**src/rtl/logic_shift_reg_pkg.sv**
```systemverilog
// Shared encodings for the logic/shift register slice.
// Op codes select the bitwise function; mode codes select register update.
package logic_shift_pkg;

    localparam logic [2:0] OP_AND  = 3'b000;
    localparam logic [2:0] OP_OR   = 3'b001;
    localparam logic [2:0] OP_XOR  = 3'b010;
    localparam logic [2:0] OP_NAND = 3'b011;
    localparam logic [2:0] OP_NOR  = 3'b100;
    localparam logic [2:0] OP_XNOR = 3'b101;
    localparam logic [2:0] OP_NOT  = 3'b110;
    localparam logic [2:0] OP_PASS = 3'b111;

    localparam logic [1:0] MODE_HOLD = 2'b00;
    localparam logic [1:0] MODE_LOAD = 2'b01;
    localparam logic [1:0] MODE_SHL  = 2'b10;
    localparam logic [1:0] MODE_SHR  = 2'b11;

endpackage

```
**src/rtl/logic_shift_reg_fn.sv**
```systemverilog
// Combinational bitwise function unit.
// Pure per-bit logic, no carry between bits.
module logic_fn
    import logic_shift_pkg::*;
#(
    parameter int WIDTH = 8
) (
    input  logic [WIDTH-1:0] in1,
    input  logic [WIDTH-1:0] in2,
    input  logic [2:0]       op,
    output logic [WIDTH-1:0] f
);

    always_comb begin
        f = '0;
        case (op)
            OP_AND:  f = in1 & in2;
            OP_OR:   f = in1 | in2;
            OP_XOR:  f = in1 ^ in2;
            OP_NAND: f = ~(in1 & in2);
            OP_NOR:  f = ~(in1 | in2);
            OP_XNOR: f = ~(in1 ^ in2);
            OP_NOT:  f = ~in1;
            OP_PASS: f = in1;
            default: f = '0;
        endcase
    end

endmodule

```
**src/rtl/logic_shift_reg.sv**
```systemverilog
// Logic unit feeding a hold/load/shift register with a delayed copy,
// serial shift-out bit and zero flag.
module logic_shift_reg
    import logic_shift_pkg::*;
#(
    parameter int WIDTH  = 8,
    parameter int STAGES = 2
) (
    input  logic             clk,
    input  logic             rst,
    input  logic [WIDTH-1:0] in1,
    input  logic [WIDTH-1:0] in2,
    input  logic [2:0]       op,
    input  logic [1:0]       mode,
    input  logic             en,
    input  logic             ser_in,
    output logic [WIDTH-1:0] out1,
    output logic [WIDTH-1:0] out2,
    output logic [WIDTH-1:0] f,
    output logic [WIDTH-1:0] q,
    output logic [WIDTH-1:0] q_dly,
    output logic             ser_out,
    output logic             zero
);

    logic [WIDTH-1:0] dly [STAGES];

    logic_fn #(.WIDTH(WIDTH)) u_fn (
        .in1 (in1),
        .in2 (in2),
        .op  (op),
        .f   (f)
    );

    assign out1  = in1 ^ in2;
    assign out2  = out1 & in2;
    assign zero  = (q == '0);
    assign q_dly = dly[STAGES-1];

    always_ff @(posedge clk) begin
        if (!rst) begin
            q       <= '0;
            ser_out <= 1'b0;
        end else if (en) begin
            case (mode)
                MODE_LOAD: q <= f;
                MODE_SHL: begin
                    q       <= {q[WIDTH-2:0], ser_in};
                    ser_out <= q[WIDTH-1];
                end
                MODE_SHR: begin
                    q       <= {ser_in, q[WIDTH-1:1]};
                    ser_out <= q[0];
                end
                default: q <= q;
            endcase
        end
    end

    // Delay line runs every edge, independent of en.
    always_ff @(posedge clk) begin
        if (!rst) begin
            for (int i = 0; i < STAGES; i++)
                dly[i] <= '0;
        end else begin
            dly[0] <= q;
            for (int i = 1; i < STAGES; i++)
                dly[i] <= dly[i-1];
        end
    end

endmodule

```
**config.mk**
```make
export PLATFORM = ihp-sg13g2
export DESIGN_NAME = logic_shift_reg
export DESIGN_NICKNAME = d
export VERILOG_FILES = /design/src/rtl/logic_shift_reg_pkg.sv /design/src/rtl/logic_shift_reg_fn.sv /design/src/rtl/logic_shift_reg.sv
export SDC_FILE = /design/constraint.sdc
export NUM_CORES = 1
export LEC_CHECK = 0
export BUFFER_PORTS_ARGS = -buffer_cell sg13g2_buf_2
export CAP_MARGIN = 5
export CORE_MARGIN = 25
export CORE_UTILIZATION = 40
export DETAILED_ROUTE_END_ITERATION = 10
export SYNTH_ARGS = -nofsm -noshare
export SYNTH_HDL_FRONTEND = slang
export SYNTH_HIERARCHICAL = 1
export SYNTH_SLANG_ARGS = --single-unit
```
**constraint.sdc**
```tcl
create_clock -name clk -period 1 [get_ports clk]
set_clock_uncertainty 0.1 [all_clocks]
set_input_delay 0.05 -clock clk [delete_from_list [all_inputs] [get_ports clk]]
set_output_delay 0.05 -clock clk [all_outputs]
set_load 0.05 [all_outputs]
```
# Yosys cells after proc, flatten, opt, wreduce, memory -nomap -nowiden

Memories as Yosys holds them, arrays and structs flattened.
Cells that the tools add are included.

Register bits after elaboration: 9
RAM bits: 16
Bits of input ports: 25
Output and inout port bits: 42
Logic and storage cells: 36
Memories: 1

Memories:

| memory | words | bits a word | rd ports | clocked after Yosys merged registers in | write ports | RTL line              | source |
|---|---|---|---|---|---|---|---|
| dly    | 2     | 8           | 2        | 0                                       | 2           | logic_shift_reg.sv:26 | `logic [WIDTH-1:0] dly [STAGES];` |

Eq/ne operators: 10
Mux-type cells: 7
Bitwise logic cells: 10
Reductions and logical operators: 6

Operators with widths:

| operator           | number |
|---|---|
| $pmux 8 s8         | 1 |
| $not 8->8          | 4 |
| $pmux 8 s3         | 1 |
| $and 8x8->8        | 2 |
| $mux 8             | 2 |
| $eq 3x3->1 const B | 4 |
| $logic_not 8->1    | 1 |
| $or 8x8->8         | 1 |
| $xor 8x8->8        | 1 |
| $eq 3x2->1 const B | 2 |
| $eq 2x2->1 const B | 2 |
| $reduce_and 2->1   | 2 |
| $eq 3x1->1 const B | 1 |
| $logic_not 3->1    | 1 |
| $reduce_bool 3->1  | 1 |
| $eq 2x1->1 const B | 1 |
| $mux 1             | 2 |
| $or 1x1->1         | 2 |
| $pmux 1 s2         | 1 |
| $reduce_bool 2->1  | 1 |

# Logic depth before layout (Yosys ltp)

Gate-level depths: netlist of run 1.

Word-level depth: 4
Gate-level depth with buffers: 8
Depth with buffers taken out: 6

# By module

The synthesis of run 1 kept the hierarchy.

Modules (own cells, without submodules):

| module          | instances | cells an instance | area an instance (µm²) | sequential area each (µm²) |
|---|---|---|---|---|
| logic_shift_reg | 1         | 121               | 2215.4                 | 1224.7 |
| logic_fn        | 1         | 97                | 1188.4                 | 0.0 |

# Worst setup path after synthesis of run 1

No wires, ideal clock.

Path type: input to register
Start point: in op[2]
End point: reg q[6]
Setup time: 0.131 ns
Arrival time: 1.262 ns
Slack: -0.493 ns
Stages on the path: 8
Path buffers: 2
Path through: buf_16 buf_16 nand2b_1 a21o_1 a221oi_1 mux2_1 nor2_1 nor3_1

Longest elaborated chain between the ends: 3
Elaborated cells on any way between the ends: 10

RTL lines:

| element                                  | RTL line                 | source |
|---|---|---|
| start: declaration                       | logic_shift_reg.sv:13    | `input logic [2:0] op,` |
| $eq 3x3->1, or another cell as far along | logic_shift_reg_fn.sv:16 | `case (op)` |
| $pmux 8 s8 (*)                           | logic_shift_reg_fn.sv:16 |  |
| via f[6]                                 | logic_shift_reg.sv:19    | `output logic [WIDTH-1:0] f,` |
| $pmux 8 s3 (*)                           | logic_shift_reg.sv:45    | `case (mode)` |
| end signal: assignment                   | logic_shift_reg.sv:48    | `q <= {q[WIDTH-2:0], ser_in};` |
| end signal: assignment                   | logic_shift_reg.sv:52    | `q <= {ser_in, q[WIDTH-1:1]};` |
| end signal: assignment                   | logic_shift_reg.sv:55    | `default: q <= q;` |
| end: declaration                         | logic_shift_reg.sv:20    | `output logic [WIDTH-1:0] q,` |

The timed path passes the listed nets; every way through them passes the cells marked *.
A chain may end at the register's enable or synchronous reset.

# Worst setup path after layout of run 1

Start point: in op[2]
End point: out f[7]

Longest elaborated chain between the ends: 2
Elaborated cells on any way between the ends: 9

RTL lines:

| element                                  | RTL line |
|---|---|
| $eq 3x3->1, or another cell as far along | logic_shift_reg_fn.sv:16 |
| $pmux 8 s8 (*)                           | logic_shift_reg_fn.sv:16 |
| end: declaration                         | logic_shift_reg.sv:19 |

Every way passes the cells marked *; elsewhere a longest branch is shown, timed or not.

==> results of run 1 <==
-- worst min-delay path: stages --
cell	delay, ns
buf_2	0.07
nand2_1	0.05
mux2_1	0.12
and2_1	0.07
-- area by class of cell --
cell class | count | share of cell area
timing repair buffer | 124 | 0.2742
clock inverter | 3 | 0.003462
clock buffer | 5 | 0.01538
sequential | 25 | 0.2619
tie | 25 | 0.03846
inverter | 2 | 0.002308
multi-input combinational | 170 | 0.4042
-- flip-flops by register name, summed over array words and instances (netlist names) --
signal and flops:
dly 16, ser_out 1, q 8
-- layer usage --
| metal | global-route usage | share of wire | vias up | wire length (um) |
|---|---|---|---|---|
| Metal3 | 0.07594 | 0.41 | 31 | 3006 |
| Metal1 | - | - | 1025 | - |
| Metal2 | 0.1291 | 0.57 | 732 | 4162 |
| Metal4 | 0 | 0.019 | 0 | 141 |
| Metal5 | 0 | 0 | - | 0 |
-- power by group through the flow --
stage	registers [mW]	clock network, mW	logic [mW]
after floorplan	1.49	0	0.461
after global placement	1.46	0	0.747
after detailed placement	1.46	0	0.753
after CTS	1.45	0.415	0.777
after global routing	1.45	0.446	0.879
final	1.45	0.395	0.814
-- cells in the final DEF (no fill, tap or decap), drive strengths merged --
master | Yosys | final
nand2b | 1 | 1
dlygate4sd3 | 0 | 2
and2 | 18 | 18
inv | 2 | 5
nor2b | 24 | 24
nand3b | 17 | 17
a21oi | 8 | 8
a21o | 9 | 9
dfrbpq | 25 | 25
o21ai | 16 | 16
nor2 | 16 | 16
nor3 | 9 | 9
nand2 | 2 | 2
mux2 | 10 | 10
xor2 | 16 | 16
a221oi | 8 | 8
nor4 | 9 | 9
buf | 20 | 127
tiehi | 1 | 25
and3 | 7 | 7
-- path summary, 6_finish.rpt --
path,from,endpoint,slack [ns]
worst min-delay path,mode[1],ser_out$_SDFFE_PN0P_,0.1
worst max-delay path,op[2],f[7],0.04
worst max register to register,q[5]$_SDFFE_PN0P_,q[4]$_SDFFE_PN0P_,0.25
worst min register to register,dly[0][1]$_SDFF_PN0_,dly[0][9]$_SDFF_PN0_,0.16
-- cell families (layout without fill, tap and decap cells) --
logic type | after synthesis | in the layout | synth area share
other | 1 | 25 | 0.002132
buffers and inverters | 22 | 134 | 0.08742
AND/OR/NAND/NOR | 103 | 103 | 0.2974
AO/OA/AOI/OAI | 41 | 41 | 0.1317
flip-flops | 25 | 25 | 0.3598
XOR/XNOR | 16 | 16 | 0.06823
multiplexers | 10 | 10 | 0.05330
-- stage by stage --
| stage | total power, mW | area, sq um | worst slack [ns] |
|---|---|---|---|
| CTS | 2.640 | 4572 | 0.0009807 |
| global route | 2.779 | 4717 | 0.0006212 |
| detailed placement | 2.214 | 4391 | -0.1045 |
| finish | 2.658 | 4717 | 0.03671 |
| global placement | 2.206 | 4391 | -0.08982 |
| floorplan | 1.954 | 3578 | -0.4852 |
-- what timing repair did --
item                                    in CTS  in global routing
endpoints found under the hold margin        5                  0
gates resized for setup                     12                 18
setup buffers                                1                  0
pin swaps                                    1                  3
endpoints found under the setup margin       5                 10
hold buffers                                 2                  0
==> summary.txt, run 1 <==
Timing
  • RSZ-0062 raised after global routing: false
  • FMAX: approximately 1000 MHz
  • Hold slack: 0.09742 ns
  • Fin. max-slew vios: 0
  • Worst-Margin Slew: 0.3315 ns
  • Slew margin rel.: 0.8678
  • Max-fanout violation count: 0
  • Final setup viols: 0
  • Period utilisation layout: 0.9633
  • Period minus WS final: just under 1 ns
  • Final Hold Vio Count: 0
  • Setup TNS: 0 ns

Clock tree
  • Clk buf depth: 2
  • Sink Count: 25
  • CTS H-tree depth: 2
  • CTS tree: done
  • Clock-pin slew on the worst setup and hold paths: around 0.04 ns
  • CTS Buf Count: 5
  • Worst-skew pair later-pin latency: 0.19 ns
  • Root buf cell: buf_4

Global route
  • GR Util All Layers: 0.04970
  • Antenna violations before repair: 0
  • Vias in the first global route: about 1800
  • Gr ovfl total: 0
  • First-pass GRT wire length: 11.37 mm
  • Largest net degree at the start of global routing: 9

Worst setup path
  • CP required: around 0.85 ns
  • CP max stage cell: and3_2
  • Path depth of the worst reg2reg path: 3
  • Crit path buf inv count: 4
  • Crit-path cells: buf_4 > buf_2 > nor4_1 > a221oi_1 > and3_2 > buf_1 > buf_2
  • Startpoint Class: input pin
  • Largest stage delay on the critical path: 0.18 ns
  • Crit Path Max Fanout: 8
  • WS Path Type: in2out
  • Critical Path Stages: 7
  • Crit end category: output pin
  • WP data arrival: 0.81 ns
  • Largest delay share family, worst path: buffers and inverters
  • Top cell by count, worst path: buf_2

Power
  • Internal power: roughly 2.0 mW
  • Peak supply drop: 3560 uV
  • P_sw: 685.2 uW
  • Leakage: roughly 250 nW
  • Clock power frac: 0.149
  • Switching Share: 0.2578
  • Sequential cell fraction of total power: 0.545
  • Combinational share of power: 0.306
  • PD cells: roughly 560 nW/um^2

Layout
  • Diodes inserted: 0
  • # nets final: 378
  • Final core utilization: 0.5672
  • Register area: between 1000 and 1500 sq um
  • Fill cells: 489
  • Layout cell share with drive strength beyond 1: 0.3164
  • Non-filler instance count after layout: roughly 350
  • Area Overhead vs Synth: 38.59%
  • Multi-input combinational cell area: about 1900 sq um

Run
  • Max capacitance violation total: 0

Synthesis
  • Avg Cell Area, Syn: 15.61 sq um
  • Main area contributors after synthesis: dfrbpq_1 36%, xor2_1 6.8%, nand3b_1 6.3%, nor2b_1 6.1%, mux2_1 5.3%
  • Share of the synthesized area in the top cell type: 0.3598
  • Seq/Total Area, Yosys: 0.3598
  • Yosys Warn Count: 4
  • Netlist cell types: 25
  • Post-synthesis register bit count: 25
  • Most common cell in the synthesized netlist: dfrbpq_1
  • Syn Std Cell Area: 3404 sq um
  • Post-synthesis cell count: between 200 and 250
  • Yosys top cell by area: dfrbpq_1
  • Post-synth top cells: 25 x dfrbpq_1, 23 x nor2b_1, 18 x and2_1, 17 x nand3b_1
  • Top FF cell, synth: dfrbpq_1

Placed design
  • GPL Wtd Cong: between 0.5 and 0.6
  • Number of port buffers: 66
  • Dpl cells: between 300 and 400
  • DPL Wire Length: between 6 and 7 mm

Routing
  • Post-route ant nets: 0
  • Avg Vias per Cell: 5.051
  • Iter 0 DRT Violations: 133
  • Mean routed wirelength per cell: between 20 and 25 um
  • Post-route DRC: 0
  • Final wirelength: ~7.3 mm
  • Total number of vias: 1788
  • Drt pass-1 iters: 4

Floorplanning
  • FP Rows: 24
  • Die Y: 142.2 um
  • Well Taps: 0
  • Core Footprint: approximately 8300 sq um
  • I/O pin cnt: 67
  • Starting density of the core: 0.4092
  • Die Wd: approximately 140 um
  • Area of the die: around 20000 sq um

Run status
  • Outcome: finished, final reports clean

Min path
  • HP Class: in2reg
  • Hold depth: 4
(Power assumes the default switching activity.)
==> inputs of run 2 (changes only) <==
BUFFER_PORTS_ARGS = -buffer_cell sg13g2_buf_4   (was -buffer_cell sg13g2_buf_2)
CORE_UTILIZATION = 53   (was 40)
GPL_ROUTABILITY_DRIVEN = 0   (was unset)
PLACE_DENSITY = 0.82   (was unset)
==> run 2 against run 1 <==
The run now ends with negative setup slack unresolved; fmax fell by 5.0%; routed wire length is 8.5% higher; sequential power about the same; flip-flop and latch count unchanged; sequential share of layout area down 1.3 points; worst setup slack got worse by 0.051 ns; total power up 3.3%; global-route usage rose by 1.2 points; final cell count decreased by 0.85%; first-iteration DRC count down 42%; critical path depth rose by 1; cell area is 5.4% higher; largest power group unchanged.
==> summary.txt, run 2 (synthesis gave the netlist of run 1 again) <==
Run status
  • Outcome: finished, violations left
  • Failing checks: negative setup slack

Power
  • Pwr Total: 2.746 mW (+3.3%)
  • PD cells: 552.4 nW/um^2 (-2.0%)
  • Sequential cell fraction of total power: 0.528 (-0.017)
  • Clock power frac: 0.150 (about the same)
  • Switching Share: 0.2624 (+0.004589)
  • P_sw: 720.6 uW (+5.2%)
  • Combinational share of power: 0.322 (+0.016)
  • Leakage: 109.6 nW (-57%)
  • Peak supply drop: 6217 uV (+75%)
  • Internal power: 2.026 mW (+2.7%)

Timing
  • RSZ-0062 raised after global routing: true
  • Max-fanout violation count: 0 (unchanged)
  • Fin. max-slew vios: 0 (unchanged)
  • Post-route setup slack: -0.01449 ns (-0.05120 ns)
  • FMAX: 985.7 MHz (-5.0%)
  • Worst-Margin Slew: 0.2445 ns (-0.08701 ns)
  • Hold slack: 0.08379 ns (-0.01363 ns)
  • Final Hold Vio Count: 0 (unchanged)
  • Period minus WS final: 1.014 ns (+0.05120 ns)
  • Final setup viols: 1 (+1)
  • Slew margin rel.: 0.9025 (+0.03470)
  • Setup TNS: -0.01449 ns (-0.01449 ns)
  • Period utilisation layout: 1.014 (+0.05120)

Layout
  • Most frequent cells in the layout: 67 x buf_4, 43 x buf_1, 25 x tiehi
  • Final instance area: 4971 sq um (+5.4%)
  • Diodes inserted: 0 (unchanged)
  • Largest Register: dly
  • Biggest regs: dly x16, q x8, ser_out x1
  • Area Overhead vs Synth: 46.06%
  • Layout cell share with drive strength beyond 1: 0.2849 (-0.03148)
  • Most common cell after layout, fill and taps aside: buf_4
  • # nets final: 375 (-0.79%)
  • Max reg flops: 16 (unchanged)

Placed design
  • Placement Setup Slack: -0.1076 ns (-0.003166 ns)
  • Number of port buffers: 66 (unchanged)
  • Dpl cell area: 4699 sq um (+7.0%)
  • DPL Wire Length: 6.364 mm (+4.0%)

Worst setup path
  • Reg2reg start: q[6]$_SDFFE_PN0P_
  • CP required: 0.85 ns (about the same)
  • WS Path Type: in2out
  • WP data arrival: 0.86 ns (+0.05 ns)
  • Path depth of the worst reg2reg path: 4 (+1)
  • Critical path endpoint: f[4]
  • R2R Path End: q[5]$_SDFFE_PN0P_
  • Slack of the worst reg-to-reg path: 0.23 ns (-0.02 ns)
  • Crit end category: output pin
  • Crit path from: op[2]
  • Startpoint Class: input pin
  • Crit Path Max Fanout: 8 (unchanged)

Clock tree
  • CTS H-tree depth: 2 (unchanged)
  • Sink Count: 25 (unchanged)
  • Root buf cell: buf_4
  • Clock-pin slew on the worst setup and hold paths: 0.05 ns (about the same)
  • CTS Buf Count: 5 (unchanged)
  • Clk buf depth: 2 (unchanged)
  • Worst-skew pair later-pin latency: 0.19 ns (about the same)
  • CTS tree: done

Routing
  • Mean routed wirelength per cell: 22.60 um (+9.4%)
  • Total number of vias: 1873 (+4.8%)
  • Final wirelength: 7.931 mm (+8.5%)
  • Avg Vias per Cell: 5.336 (+5.6%)
  • Wl on Metal2: 4.459 mm (+7.1%)
  • Post-route DRC: 0 (unchanged)
  • Post-route ant nets: 0 (unchanged)
  • Wire length on Metal3: 3.311 mm (+10%)
  • Drt pass-1 iters: 4 (unchanged)
  • Metal4 WL: 160 um (+13%)
  • Iter 0 DRT Violations: 77 (-42%)

Global route
  • GR Util All Layers: 0.06187 (+0.01217)
  • Vias in the first global route: 1802 (-1.8%)
  • Gr ovfl total: 0 (unchanged)
  • Largest net degree at the start of global routing: 9 (unchanged)
  • Antenna violations before repair: 0 (unchanged)
  • First-pass GRT wire length: 12.23 mm (+7.5%)

Floorplanning
  • Die Y: 130.1 um (-8.5%)
  • Area of the die: 16940 sq um (-16%)
  • Core Footprint: 6024 sq um (-28%)
  • Starting density of the core: 0.5651 (+0.1558)
  • Well Taps: 0 (unchanged)
  • FP Rows: 20 (-17%)
  • Die Wd: 130.1 um (-8.5%)
  • I/O pin cnt: 67 (unchanged)

Run
  • Max capacitance violation total: 0 (unchanged)

Min path
  • HP Class: in2reg
==> run 2: metal layers <==
layer,share of wire,up-vias,GRT usage
Metal5,0,-,0
Metal4,0.020,0,0
Metal3,0.42,33,0.09582
Metal2,0.56,826,0.1587
Metal1,-,1014,-
==> run 2: worst max-delay path, cell delays in order <==
cell and delay (ns):
buf_4 0.07, buf_8 0.09, buf_8 0.08, nor4_1 0.18, a221oi_1 0.09, and3_2 0.14
buf_1 0.07, buf_4 0.10
==> run 2: power by group through the flow <==
| stage | combinational, mW | sequential, mW | clock (mW) |
|---|---|---|---|
| global placement | 0.823 | 1.46 | 0 |
| CTS | 0.845 | 1.45 | 0.432 |
| finish | 0.884 | 1.45 | 0.413 |
| floorplan | 0.461 | 1.49 | 0 |
| detailed placement | 0.835 | 1.46 | 0 |
| global route | 0.947 | 1.45 | 0.461 |
==> run 2: how the worst min path moves through the flow <==
| stage | startpoint | slack (ns) | to | depth (start not counted) |
|---|---|---|---|---|
| after floorplan | ser_in | 0.07 | q[0]$_SDFFE_PN0P_ | 2 |
| after global placement | rst | 0.14 | dly[0][13]$_SDFF_PN0_ | 2 |
| after detailed placement | rst | 0.13 | dly[0][13]$_SDFF_PN0_ | 2 |
| after CTS | en | 0.07 | ser_out$_SDFFE_PN0P_ | 4 |
| after global routing | en | 0.08 | ser_out$_SDFFE_PN0P_ | 4 |
| final | en | 0.08 | ser_out$_SDFFE_PN0P_ | 4 |
==> run 2: final cells by class <==
| cell class | count | area (sq um) |
|---|---|---|
| multi-input combinational | 170 | 1907 |
| timing repair buffer | 121 | 1546 |
| sequential | 25 | 1237 |
| fill | 245 | 1052 |
| tie | 25 | 181.4 |
| clock buffer | 5 | 72.58 |
| clock inverter | 3 | 16.33 |
| inverter | 2 | 10.89 |
==> run 2: through the flow <==
| step | std cells | utilization |
|---|---|---|
| 2_1_floorplan | 242 | - |
| 3_3_place_gp | 333 | 0.7801 |
| 3_5_place_dp | 333 | 0.7801 |
| 4_1_cts | 343 | 0.8030 |
| 5_1_grt | 351 | 0.8253 |
| 6_report | 351 | 0.8253 |
==> run 2: timing repair <==
action,CTS,global route
endpoints found under the setup margin,1,7
hold buffers,2,0
pin swaps,0,7
setup buffers,0,9
hold endpoints to repair,4,0
gates resized for setup,4,12
